==> config.mk <==
export PLATFORM = asap7
export DESIGN_NAME = nanov_periph_hub_flat
export DESIGN_NICKNAME = d
export VERILOG_FILES = /design/src/rtl/nanov_periph_hub_if.sv /design/src/rtl/nanov_periph_hub.sv /design/src/flat_wrapper.sv
export SDC_FILE = /design/constraint.sdc
export NUM_CORES = 1
export LEC_CHECK = 0
export ABC_AREA = 1
export BUFFER_PORTS_ARGS = -buffer_cell BUFx2_ASAP7_75t_R
export CAP_MARGIN = 20
export CORE_MARGIN = 0.75
export CORE_UTILIZATION = 61
export CORNER = WC
export CTS_CLUSTER_DIAMETER = 25
export CTS_CLUSTER_SIZE = 10
export DETAILED_ROUTE_END_ITERATION = 12
export PLACE_DENSITY = 0.9
export SYNTH_ARGS = -nofsm -noshare
export SYNTH_HDL_FRONTEND = slang
export SYNTH_SLANG_ARGS = --single-unit
export TNS_END_PERCENT = 1
==> constraint.sdc <==
# times in ps, capacitances in fF
create_clock -name clk -period 610 [get_ports clk]
set_input_delay 30.5 -clock clk [delete_from_list [all_inputs] [get_ports clk]]
set_output_delay 30.5 -clock clk [all_outputs]
set_load 1 [all_outputs]
==> src/rtl/nanov_periph_hub_if.sv <==
// CPU-side bus of the nanoV peripheral hub: address/data strobes and data words.
interface nanov_periph_hub_if;
    logic        is_addr;
    logic        is_data;
    logic        is_data_in;
    logic [31:0] data_out;
    logic [31:0] data_in;

    modport master (
        output is_addr,
        output is_data,
        output is_data_in,
        output data_out,
        input  data_in
    );

    modport slave (
        input  is_addr,
        input  is_data,
        input  is_data_in,
        input  data_out,
        output data_in
    );
endinterface

==> src/rtl/nanov_periph_hub.sv <==
// Memory-mapped peripheral hub for the nanoV bus: GPIO out/in with edge capture
// and interrupt, UART RX passthrough and a TX FIFO draining into uart_tx.
module nanov_periph_hub #(
    parameter logic [31:0] BASE_ADDR  = 32'h1000_0000,
    parameter int unsigned GPIO_OUT_W = 32,
    parameter int unsigned GPIO_IN_W  = 8,
    parameter int unsigned TX_DEPTH   = 4
) (
    input  logic                  clk,
    input  logic                  rstn,
    nanov_periph_hub_if.slave     bus,
    output logic [GPIO_OUT_W-1:0] gpio_out,
    input  logic [GPIO_IN_W-1:0]  gpio_in,
    output logic                  irq,
    output logic                  uart_tx_en,
    output logic [7:0]            uart_tx_data,
    input  logic                  uart_tx_busy,
    input  logic                  uart_rx_valid,
    input  logic [7:0]            uart_rx_data,
    output logic                  uart_rx_read
);
    localparam int unsigned PTR_W  = $clog2(TX_DEPTH);
    localparam int unsigned CNT_W  = PTR_W + 1;
    localparam int unsigned N_REGS = 6;
    localparam int unsigned R_GOUT = 0;
    localparam int unsigned R_GIN  = 1;
    localparam int unsigned R_EDGE = 2;
    localparam int unsigned R_IREN = 3;
    localparam int unsigned R_DATA = 4;
    localparam int unsigned R_STAT = 5;

    logic [N_REGS-1:0]    sel, sel_d;
    logic [31:0]          wdata;
    logic                 wr;
    logic [GPIO_IN_W-1:0] sync1, sync2, prev, rise, edge_r, irq_en, edge_clr;
    logic [7:0]           mem [TX_DEPTH];
    logic [PTR_W-1:0]     rd_ptr, wr_ptr;
    logic [CNT_W-1:0]     count;
    logic                 full, empty, push, pop, accept, tx_ovf, tx_idle;

    // Write data arrives bit-reversed; address decode compares each register slot exactly.
    always_comb begin
        wdata = '0;
        sel_d = '0;
        for (int unsigned i = 0; i < 32; i++) begin
            wdata[i] = bus.data_out[31-i];
        end
        for (int unsigned i = 0; i < N_REGS; i++) begin
            sel_d[i] = (bus.data_out == BASE_ADDR + 32'(i * 4));
        end
    end

    // is_addr takes priority, so a simultaneous is_data never writes.
    assign wr       = bus.is_data & ~bus.is_addr;
    assign rise     = sync2 & ~prev;
    assign edge_clr = (wr && sel[R_EDGE]) ? wdata[GPIO_IN_W-1:0] : '0;

    assign full    = (count == CNT_W'(TX_DEPTH));
    assign empty   = (count == '0);
    assign push    = wr & sel[R_DATA];
    // Skipping the cycle after a pulse hides the delay before uart_tx raises busy.
    assign pop     = ~empty & ~uart_tx_busy & ~uart_tx_en;
    assign accept  = push & (~full | pop);
    assign tx_idle = empty & ~uart_tx_busy & ~uart_tx_en;

    assign uart_rx_read = sel[R_DATA] & bus.is_data_in;

    // Register select, loaded on each address phase and held until the next.
    always_ff @(posedge clk) begin
        if (!rstn) sel <= '0;
        else if (bus.is_addr) sel <= sel_d;
    end

    // GPIO output, IRQ enable, input synchroniser, edge capture and interrupt.
    always_ff @(posedge clk) begin
        if (!rstn) begin
            gpio_out <= '0;
            irq_en   <= '0;
            sync1    <= '0;
            sync2    <= '0;
            prev     <= '0;
            edge_r   <= '0;
            irq      <= 1'b0;
        end else begin
            if (wr && sel[R_GOUT]) gpio_out <= wdata[GPIO_OUT_W-1:0];
            if (wr && sel[R_IREN]) irq_en <= wdata[GPIO_IN_W-1:0];
            sync1  <= gpio_in;
            sync2  <= sync1;
            prev   <= sync2;
            edge_r <= (edge_r & ~edge_clr) | rise;
            irq    <= |(edge_r & irq_en);
        end
    end

    // FIFO storage; validity is tracked by pointers and count, so no reset needed.
    always_ff @(posedge clk) begin
        if (accept) mem[wr_ptr] <= wdata[7:0];
    end

    // FIFO pointers, occupancy, sticky overflow and the transmit start pulse.
    always_ff @(posedge clk) begin
        if (!rstn) begin
            rd_ptr       <= '0;
            wr_ptr       <= '0;
            count        <= '0;
            tx_ovf       <= 1'b0;
            uart_tx_en   <= 1'b0;
            uart_tx_data <= '0;
        end else begin
            if (accept) wr_ptr <= wr_ptr + 1'b1;
            if (pop) begin
                rd_ptr       <= rd_ptr + 1'b1;
                uart_tx_data <= mem[rd_ptr];
            end
            uart_tx_en <= pop;
            case ({accept, pop})
                2'b10:   count <= count + 1'b1;
                2'b01:   count <= count - 1'b1;
                default: count <= count;
            endcase
            if (push && full && !pop) tx_ovf <= 1'b1;
            else if (sel[R_STAT] && bus.is_data_in) tx_ovf <= 1'b0;
        end
    end

    // Read mux driven from the registered select; unselected reads return 0.
    always_comb begin
        bus.data_in = '0;
        if (sel[R_GOUT]) bus.data_in = 32'(gpio_out);
        if (sel[R_GIN])  bus.data_in = 32'(sync2);
        if (sel[R_EDGE]) bus.data_in = 32'(edge_r);
        if (sel[R_IREN]) bus.data_in = 32'(irq_en);
        if (sel[R_DATA]) bus.data_in = 32'(uart_rx_data);
        if (sel[R_STAT]) bus.data_in = 32'({count, tx_ovf, tx_idle, uart_rx_valid, full});
    end
endmodule

==> src/flat_wrapper.sv <==
// flat-port wrapper written by rule: the top's interface ports become plain ports
module nanov_periph_hub_flat 
#(
    parameter logic [31:0] BASE_ADDR  = 32'h1000_0000,
    parameter int unsigned GPIO_OUT_W = 32,
    parameter int unsigned GPIO_IN_W  = 8,
    parameter int unsigned TX_DEPTH   = 4
)
  (clk, rstn, gpio_out, gpio_in, irq, uart_tx_en, uart_tx_data, uart_tx_busy, uart_rx_valid, uart_rx_data, uart_rx_read, bus_is_addr, bus_is_data, bus_is_data_in, bus_data_out, bus_data_in);
  nanov_periph_hub_if bus_i ();
  input  logic clk;
  input  logic rstn;
  output logic [GPIO_OUT_W-1:0] gpio_out;
  input  logic [GPIO_IN_W-1:0] gpio_in;
  output logic irq;
  output logic uart_tx_en;
  output logic [7:0] uart_tx_data;
  input  logic uart_tx_busy;
  input  logic uart_rx_valid;
  input  logic [7:0] uart_rx_data;
  output logic uart_rx_read;
  input wire logic [$bits(bus_i.is_addr)-1:0] bus_is_addr;
  input wire logic [$bits(bus_i.is_data)-1:0] bus_is_data;
  input wire logic [$bits(bus_i.is_data_in)-1:0] bus_is_data_in;
  input wire logic [$bits(bus_i.data_out)-1:0] bus_data_out;
  output wire logic [$bits(bus_i.data_in)-1:0] bus_data_in;
  assign bus_i.is_addr = bus_is_addr;
  assign bus_i.is_data = bus_is_data;
  assign bus_i.is_data_in = bus_is_data_in;
  assign bus_i.data_out = bus_data_out;
  assign bus_data_in = bus_i.data_in;
  nanov_periph_hub #(.BASE_ADDR(BASE_ADDR), .GPIO_OUT_W(GPIO_OUT_W), .GPIO_IN_W(GPIO_IN_W), .TX_DEPTH(TX_DEPTH)) u_core (.clk(clk), .rstn(rstn), .bus(bus_i), .gpio_out(gpio_out), .gpio_in(gpio_in), .irq(irq), .uart_tx_en(uart_tx_en), .uart_tx_data(uart_tx_data), .uart_tx_busy(uart_tx_busy), .uart_rx_valid(uart_rx_valid), .uart_rx_data(uart_rx_data), .uart_rx_read(uart_rx_read));
endmodule
==> results list, run 1 <==
- The clock reaches the later pin of the worst-skew pair after 126 ps.
* Final worst path period share: 94.5%
- Clock period minus worst slack: 576 ps
- After clock tree synthesis, the clock-pin slew on the worst setup and hold paths is 21 ps.
- The min-delay analysis places its worst path in the category input pin to flop.
- Root buffer cell: BUFx4_ASAP7_75t_R
* Area of the mapped netlist: 90.5 um2
* Mean number of vias per cell: 6.96
- Setup slack on the worst reg-to-reg path comes out at 112 ps.
- Detailed-route wire length: 1910 um
- WP buf/inv: 3
- The first global-routing pass estimated 3080 um of wire.
* Most common cell after layout, fill and taps aside: BUFx2_ASAP7_75t_R
- Number of iterations in the first detailed-routing pass: 4
* Sequential fraction of the synthesis area: 41.2%
- Broken down by cell family, the worst path's largest delay share belongs to buffers and inverters.
- Among all stages on the critical path, the largest delay is contributed by BUFx2_ASAP7_75t_R.
- Area grow syn2layout: 17.5%
* Nets in the synthesized netlist: 785
- Top flip-flop cell by instance count after synthesis: DFFHQNx1_ASAP7_75t_R
- Die X-Extent: 13.7 um
- Transition at the pin with the smallest max-transition slack: 263 ps
* Fmax: 1.73 GHz
- Buffer depth of the longest clock path: 2
* Share of layout cells above drive strength 1: 39.0%
- Entering global routing, the biggest net connects 40 pins.
- The floorplan has 44 rows.
* Filler Cell Count: 636
* Number of routed nets with antenna violations: 0
- Number of design-rule violations left by the first detailed-router iteration: 153
- Accumulated negative setup slack: 0 ps
* Flops & latches, synth: 128
* Total power consumption of the routed design: 0.547 mW
* Worst path cell trace: INVx1, NOR2x1, BUFx2, AND3x1, BUFx2
* Final Max Slew Viols: 0
* Net count of the finished layout: 927
* Syn_area_per_cell: 0.124 um2
* Initial cell density of the core: 62.7%
- Global routing finished with a remaining overflow of 0.
* Vias: 6776
* Critical path peak fanout: 24
- Count of max-cap constraint violations: 0
- TritonCTS built the clock tree.
* Detail Placement HPWL: 1320 um
- Placer's final routability congestion estimate: 0.567
- Leakage power of the design: 1440 nW
* Worst stage delay on the critical path: 101 ps
- For this run, the number of Yosys warnings is 1.
- The critical path is of the flop to primary output type.
* Clock tree skew after final layout: 11.8 ps
- Registers take 37.3 um2.
- After synthesis, the cell types taking the most area are DFFHQNx1_ASAP7_75t_R 41%, AO21x1_ASAP7_75t_R 6.6%, NOR2x1_ASAP7_75t_R 6.4%.
- Worst ir drop on vdd: 2.68 mV
* Area of the placeable core: 144 um2
- Dividing the detail-routed wire length by the instance count gives 1.96 um.
- Commonest cells after routing, fill and taps aside: 217 x BUFx2_ASAP7_75t_R, 128 x DFFHQNx1_ASAP7_75t_R, 100 x INVx1_ASAP7_75t_R
- In this run the vertical extent of the chip is 13.7 um.
- Hold Fails Final Rpt: 0
- Remaining routing DRC violations: 0
- CTS buffer count: 17
- Clock sink count: 128
- Type of element launching the critical path: flop
- Setup repair after global routing left no endpoint under its margin.
- The number of global-route vias before repair came to 6536.
- Number of standard cells after synthesis: 730
- In this run the power density over the cells is 5140 nW/um2.
- Slew HR: 17.9%
- Port-buffer cells: 129
* Inserted Diodes: 0
* Endpoint arrival time on the critical path: 546 ps
- Synth unique cells: 34
- Setup violations remaining at the end of the flow were counted as 0.
* Async set-or-reset flop fraction in the synthesized netlist: 0%
- The die covers 187 um2.
* Data required time of the critical path: 580 ps
* Critical path's most frequent cell: BUFx2_ASAP7_75t_R
* Run status: completed
- The share of synthesized area in the top cell type comes to 41.2%.
* Type of destination of the critical path: primary output
- IO Count: 130
- Summing all multi-input logic gate instances after layout gives 40.9 um2.
- Max H-tree Level: 4
- The synthesized design spends more area on one cell type than any other, namely DFFHQNx1_ASAP7_75t_R.
- Total routing resource utilization after global routing: 12.6%
## worst register-to-register path: stages, from the launching register on
cell and delay, ps:
DFFHQNx1_ASAP7_75t_R 113, NAND2x2_ASAP7_75t_R 45, OA21x2_ASAP7_75t_R 80, INVx1_ASAP7_75t_R 84, NAND2x1_ASAP7_75t_R 51, NAND2x1_ASAP7_75t_R 30
XOR2x2_ASAP7_75t_R 48, NOR2x1_ASAP7_75t_R 17
## registers in the layout, indices dropped and copies added (netlist names), 3 cells and up
signal and flops:
u_core.sync1 8, u_core.uart_tx_data 8, u_core.gpio_out 32, u_core.sync2 8, u_core.prev 8, u_core.edge_r 8, u_core.irq_en 8, u_core.count 3
u_core.mem 32, u_core.sel 6
## what timing repair did
| action | 4_1_cts | 5_1_grt |
|---|---|---|
| setup buffers | 0 | 0 |
| hold buffers | 75 | 0 |
| endpoints found under the setup margin | 0 | 24 |
| hold endpoints to repair | 71 | 0 |
| resized for setup | 0 | 1 |
## where the power goes
| part | switching [mW] | internal (mW) |
|---|---|---|
| registers | 0.0131 | 0.218 |
| logic | 0.0544 | 0.0494 |
| clock network | 0.0729 | 0.137 |
| total | 0.140 | 0.405 |
## cell type report
cell class	instances	area share, %
tap	88	2.41
clock buffer	32	5.10
inverter	104	4.36
sequential	128	35.1
timing repair buffer	214	14.7
multi-input combinational	407	38.4
## per-layer routing
metal | global-route usage (%) | routed length, um
M5 | 4.63 | 77
M7 | 0 | 0
M2 | 27.6 | 663
M3 | 25.9 | 968
M4 | 3.36 | 201
M6 | 0 | 0
## path summary, 6_finish.rpt
kind | from | end | cells past startpoint
setup / recovery | u_core.sel[1] | bus_data_in[26] | 5
hold / removal | bus_data_out[4] | u_core.sel[0] | 5
setup reg to reg | u_core.count[1] | u_core.count[0] | 7
hold reg to reg | u_core.sync1[0] | u_core.sync2[0] | 1
## Yosys cell counts (5+ instances only)
| cell type | n |
|---|---|
| DFFHQNx1_ASAP7_75t_R | 128 |
| INVx1_ASAP7_75t_R | 101 |
| BUFx2_ASAP7_75t_R | 79 |
| AO21x1_ASAP7_75t_R | 68 |
| NOR2x1_ASAP7_75t_R | 66 |
| NAND2x1_ASAP7_75t_R | 53 |
| OA211x2_ASAP7_75t_R | 40 |
| AND3x1_ASAP7_75t_R | 38 |
| OA21x2_ASAP7_75t_R | 20 |
| OR3x1_ASAP7_75t_R | 20 |
| AOI21x1_ASAP7_75t_R | 18 |
| AND2x2_ASAP7_75t_R | 17 |
| OAI21x1_ASAP7_75t_R | 10 |
| AO32x1_ASAP7_75t_R | 8 |
| AO21x2_ASAP7_75t_R | 7 |
| AND4x1_ASAP7_75t_R | 5 |
| AO221x1_ASAP7_75t_R | 5 |
| AOI221x1_ASAP7_75t_R | 5 |
| OAI22x1_ASAP7_75t_R | 5 |
## stage by stage
stage          std cells  area, um2  setup WS (ps)  utilization [%]  hold slack, ps
2_1_floorplan        730       90.5            211                -            40.1
3_5_place_dp         866       95.5            127             66.2            66.4
3_3_place_gp         866       95.5            137             66.2            66.1
4_1_cts              973        106           6.73             73.7            2.47
6_report             973        106           33.5             73.7            3.77
5_1_grt              973        106           15.7             73.7            3.64
## kinds of logic (layout without fill, tap and decap cells)
| logic type | after synthesis | after routing | share of synthesized area (%) |
|---|---|---|---|
| AO/OA/AOI/OAI | 193 | 193 | 23.4 |
| XOR/XNOR | 2 | 2 | 0.354 |
| flip-flops | 128 | 128 | 41.2 |
| buffers and inverters | 195 | 350 | 13.7 |
| AND/OR/NAND/NOR | 212 | 212 | 21.4 |
Note: power is estimated with default switching activity, not from simulation.
==> run 2: changes to the inputs <==
ABC_AREA = default   (was 1)
REMOVE_ABC_BUFFERS = 1   (was default)
==> results list, run 2 <==
- The wire-length estimate of the detail-placed layout is 1280 um.
- Die X-Extent: 13.7 um
* Number of global-route vias before repair: 6745
- The die covers 188 um2.
* Total grt overflow: 0
* Wire length of the first global-routing pass: 3150 um
- Setup violation total in the final timing report: 0
* Cells taking the most area after synthesis: DFFHQNx1_ASAP7_75t_R 41%, NAND2x1_ASAP7_75t_R 9.4%, OA211x2_ASAP7_75t_R 8.8%
- STA classifies the critical path startpoint as a flop.
- Power comes to 0.427 mW.
- The congestion estimate from routability-driven global placement came to 0.580.
* Transition at the pin with the smallest max-transition slack: 230 ps
- Hold Fails Final Rpt: 0
- After routing the design area is 108 um2.
- 130 I/O pins were placed.
* Mean number of vias per cell: 7.06
- Synth unique cells: 29
- Length of routed wiring on M2: 612 um
- In this run the vertical extent of the chip is 13.7 um.
* Accumulated negative setup slack: 0 ps
- The worst setup path is captured at a primary output.
- Fmax: 1.75 GHz
- Of the post-synthesis cell area, the dominant cell type holds 41.0%.
- Flops & latches, synth: 128
- Global routing consumed, over all layers together, 13.0% of the routing resources.
- In this run the core area contains 45 standard-cell rows.
* Inserted Diodes: 0
- Area of the mapped netlist: 91.0 um2
- CTS buffer count: 17
- Leakage power of the design: 1550 nW
* Setup repair after global routing missed its margin: false
- Top flop regs: u_core.gpio_out (32), u_core.mem (32)
- Remaining routing DRC violations: 0
- The run finished with clean final reports.
- Pwr Density: 3960 nW/um2
* Worst setup slack after layout: 40.1 ps
- Among all flip-flop cells after synthesis, the most frequent one is DFFHQNx1_ASAP7_75t_R.
- Headroom to the max-slew limit came out at 28.2%.
- Commonest cells in the synthesized netlist: 128 x DFFHQNx1_ASAP7_75t_R, 98 x NAND2x1_ASAP7_75t_R, 87 x INVx1_ASAP7_75t_R
- Clock period minus worst slack: 570 ps
- Of all nets on the critical path, the largest fanout is 24.
- Synth area leader: DFFHQNx1_ASAP7_75t_R
- Once the clock tree was built, the setup fixing pass inserted 0 buffers.
* Number of standard cells after synthesis: 720
- Area grow syn2layout: 18.6%
- Across the routed clock network, the largest skew measured is 8.79 ps.
- Across all layers, the routed design uses 6966 vias.
- The H-tree was split into 4 levels.
* Total length of routed M4 wires: 231 um
- Latest clock arrival within the worst-skew pair: 124 ps
- After detailed placement, the total cell area comes to 95.5 um2.
- Before antenna repair, the detailed router went through 6 iterations.
* Syn_area_per_cell: 0.126 um2
- Sequential fraction of the synthesis area: 41.0%
- Cells fill 72.7% of the core in the end.
* Root buffer cell: BUFx4_ASAP7_75t_R
- Entering global routing, the biggest net connects 65 pins.
- After detailed routing, the M3 layer carries 1030 um of wire.
* Highest routing layer actually used: M5
- Count of max-cap constraint violations: 0
* Critical path start-end classification: flop to primary output
- TritonCTS clock tree: done
* Most common cell after layout, fill and taps aside: BUFx2_ASAP7_75t_R
- Yosys warning total: 1
- The count of nets left with antenna violations once routing finished came out at 0.
* Pre-CTS setup slack: 131 ps
- The final layout contains routed wiring with a total length of 1970 um.
* Clock transition at the register clock pins on the worst setup and hold paths after CTS: 21 ps
- Of all flip-flops after synthesis, the portion carrying an async set or reset was 0%.
- The worst-case IR drop observed on VDD is 1.67 mV.
- Most frequent cell after synthesis: DFFHQNx1_ASAP7_75t_R
- Hold slack final: 3.36 ps
- Net count of the finished layout: 938
- During placement, the flow inserted port buffers numbering 129.
* Initial cell density of the core: 61.4%
- Hold/Removal Path Class: input pin to flop
- The count of final max-slew check failures is 0.
* Buffer depth of the longest clock path: 2
- Number of non-filler instances in the completed layout: 986
* Routed length per placed instance: 2.00 um
* Clock sink count: 128
- Data required time of the critical path: 580 ps
* Final worst path period share: 93.4%
* Share of layout cells above drive strength 1: 47.8%
- The number of placed instances, taps included, is 854.
* Commonest cells after routing, fill and taps aside: 236 x BUFx2_ASAP7_75t_R, 128 x DFFHQNx1_ASAP7_75t_R, 98 x NAND2x1_ASAP7_75t_R
- Number of design-rule violations left by the first detailed-router iteration: 155
- The core region is 148 um2.
- Endpoint arrival time on the critical path: 539 ps
## run 2: cell types whose count changed after synthesis, moves of 14 or more
cell and delta:
OA21x2_ASAP7_75t_R +29, AND3x1_ASAP7_75t_R -32, OA211x2_ASAP7_75t_R +29, NOR2x1_ASAP7_75t_R -25
AO21x1_ASAP7_75t_R -49, INVx1_ASAP7_75t_R -14, NAND2x1_ASAP7_75t_R +45, OR4x1_ASAP7_75t_R +16
## run 2: final cells by class
class                   instances  area, um2
clock buffers                  24       4.51
clock inverters                 8      0.583
fillers                       589       40.4
inverters                      87       3.81
multi-input cells             412       41.7
flip-flops and latches        128       37.3
well taps                      90       2.62
repair buffers                237       17.4
## run 2: critical path: stages (launching register included)
cell	delay (ps)
DFFHQNx1_ASAP7_75t_R	117
INVx1_ASAP7_75t_R	70
OR5x1_ASAP7_75t_R	77
BUFx3_ASAP7_75t_R	76
NOR2x1_ASAP7_75t_R	33
BUFx2_ASAP7_75t_R	38
## run 2: cells by family (layout without fill, tap and decap cells)
logic type | count (synthesis) | after routing | share of synthesized area, %
buffers and inverters | 180 | 356 | 13.2
XOR/XNOR | 3 | 3 | 0.529
flip-flops | 128 | 128 | 41.0
AO/OA/AOI/OAI | 181 | 181 | 22.6
AND/OR/NAND/NOR | 228 | 228 | 22.7
## run 2: per-layer routing
layer | GRT usage (%) | vias to the layer above
M7 | 0 | -
M6 | 0 | 0
M2 | 25.4 | 3620
M1 | - | 2688
M3 | 28.0 | 534
M4 | 4.03 | 124
M5 | 5.84 | 0
## run 2: worst paths after layout
path / startpoint / end / slack, ps / cells after the start
max: u_core.sel[1] / bus_data_in[17] / 40 / 5
min: bus_is_data_in / u_core.tx_ovf / 3 / 5
max reg2reg: u_core.count[0] / u_core.mem[3][5] / 120 / 5
min reg2reg: u_core.sync1[5] / u_core.sync2[5] / 65 / 1
## run 2: where the power goes
| group | internal [mW] | leakage (nW) | switching [mW] |
|---|---|---|---|
| Clock | 0.122 | 99.7 | 0.0775 |
| Combinational | 0.0137 | 1090 | 0.0118 |
| Sequential | 0.199 | 354 | 0.00160 |
## run 2: timing repair
action,4_1_cts,5_1_grt
endpoints found under the hold margin,98,0
setup endpoints to repair,0,24
hold buffers,100,0
gates resized for setup,0,1
==> run 3: changes to the inputs <==
CTS_CLUSTER_DIAMETER = default   (was 25)
REMOVE_ABC_BUFFERS = default   (was 1)
==> results list, run 3 (synthesized netlist as in run 2, its figures left out) <==
- Run status: completed
* Most common cell after layout, fill and taps aside: BUFx2_ASAP7_75t_R
- For the worst setup path, the data required time is 580 ps.
- Filler Cell Count: 634
- Initial cell density of the core: 61.4%
- The final number of hold-violating endpoints was 0.
- Vias: 7005
- Clock transition at the register clock pins on the worst setup and hold paths after CTS: 22 ps
* Setup repair after global routing missed its margin: false
- For this run, design rule violations remaining after detail routing come to 0.
- The routed design could run at a clock period as short as 580 ps.
* Count of max-cap constraint violations: 0
- Worst ir drop on vdd: 1.84 mV
* Share of layout cells above drive strength 1: 47.8%
- Summed over all failing endpoints, the final setup total negative slack is 0 ps.
- Area of the die: 188 um2
- Dividing total power by cell area gives a power density of 4410 nW/um2.
- For the worst-skew pair, the clock arrives at the later sink with an insertion delay of 123 ps.
- Critical path start-end classification: flop to primary output
* Wire length of the first global-routing pass: 3150 um
- Net count of the finished layout: 939
- Based on the critical path, the design can be clocked at up to 1.72 GHz.
* Die extent in y: 13.7 um
* Detail Placement HPWL: 1280 um
* Worst setup slack after layout: 29.6 ps
- Slew HR: 25.8%
* Type of element launching the critical path: flop
* Commonest cells after routing, fill and taps aside: 236 x BUFx2_ASAP7_75t_R, 128 x DFFHQNx1_ASAP7_75t_R, 98 x NAND2x1_ASAP7_75t_R
* Final Max Slew Viols: 0
- For the worst setup path, the data arrival time is 550 ps.
- Area of the placeable core: 148 um2
- In the global route stage, overall resource usage came out at 13.1%.
- Before CTS, the worst setup slack after placement is 122 ps.
- Setup violations remaining at the end of the flow were counted as 0.
- Root buffer cell: BUFx4_ASAP7_75t_R
* Finished Core Util: 73.9%
- The number of nets handed over by synthesis was 775.
- Entering global routing, the biggest net connects 65 pins.
- The first TritonRoute pass finished after 4 iterations.
- Leakage power of the design: 1590 nW
- Number of routed nets with antenna violations: 0
* Placer's final routability congestion estimate: 0.597
- Counting every sink on the clock net gives 128.
* Critical path peak fanout: 24
* Max H-tree Level: 4
* IO Count: 130
* CTS buffer count: 17
- Inserted Diodes: 0
- STA classifies the critical path endpoint as a primary output.
- The largest registers in the layout are u_core.gpio_out (32), u_core.mem (32).
- Number of design-rule violations left by the first detailed-router iteration: 251
- The number of global-route vias before repair is 6791.
* Clock tree skew after final layout: 7.35 ps
* Buffer depth of the longest clock path: 2
* Detailed-route wire length: 2000 um
- Of the available clock period, the critical path in the final layout requires 95.1%.
* Port-buffer cells: 129
* Routed length per placed instance: 2.03 um
- TritonCTS built the clock tree.
- Relative to the synthesized area, the layout overhead comes to 20.4%.
* Transition at the pin with the smallest max-transition slack: 237 ps
* Mean number of vias per cell: 7.10
* Die X-Extent: 13.7 um
- Site Rows: 45
- Hold/Removal Path Class: input pin to flop
- Hold slack final: 9.28 ps
- Total grt overflow: 0
run 3: layout make-up:
type	instances	area (um2)	share of cell area, %
Inverter	87	3.81	3.47
Sequential cell	128	37.3	34.1
Clock buffer	26	6.15	5.62
Clock inverter	5	0.510	0.466
Timing Repair Buffer	238	17.4	15.9
Tap cell	90	2.62	2.40
Multi-Input combinational cell	412	41.7	38.1
run 3: critical path, stage by stage (launching register included):
cell,delay (ps)
DFFHQNx1_ASAP7_75t_R,121
INVx1_ASAP7_75t_R,72
OR5x1_ASAP7_75t_R,78
BUFx3_ASAP7_75t_R,74
NOR2x1_ASAP7_75t_R,34
BUFx2_ASAP7_75t_R,39
run 3: layer usage:
layer / vias up / GRT usage [%] / wire, um
M7: - / 0 / 0
M6: 0 / 0 / 0
M5: 0 / 5.06 / 94
M4: 130 / 4.60 / 208
M3: 517 / 29.3 / 1090
M2: 3669 / 24.3 / 615
M1: 2689 / - / -
run 3: stage by stage:
step | cell area (um2) | power [mW] | instances
final | 110 | 0.483 | 986
after global routing | 110 | 0.493 | 986
after CTS | 109 | 0.483 | 986
after detailed placement | 95.5 | 0.224 | 854
after global placement | 95.5 | 0.224 | 854
after floorplan | 91.0 | 0.216 | 720
run 3: final timing paths:
path | slack [ps] | cells after the start | from | endpoint
min reg2reg | 68 | 1 | u_core.sync1[3] | u_core.sync2[3]
max | 30 | 5 | u_core.sel[1] | bus_data_in[19]
max reg2reg | 116 | 5 | u_core.count[0] | u_core.mem[3][7]
min | 9 | 4 | bus_data_out[4] | u_core.sel[5]
run 3: what timing repair did:
action / CTS / global route
setup endpoints to repair: 0 / 24
setup buffers: 0 / 0
hold endpoints to repair: 96 / 0
gates resized for setup: 0 / 1
hold buffers: 101 / 0
run 3: where the power goes:
group          leakage [nW]  internal [mW]  switching, mW
clock network           139          0.173         0.0831
registers               354          0.198        0.00162
logic                  1090         0.0137         0.0120
total                  1590          0.385         0.0967
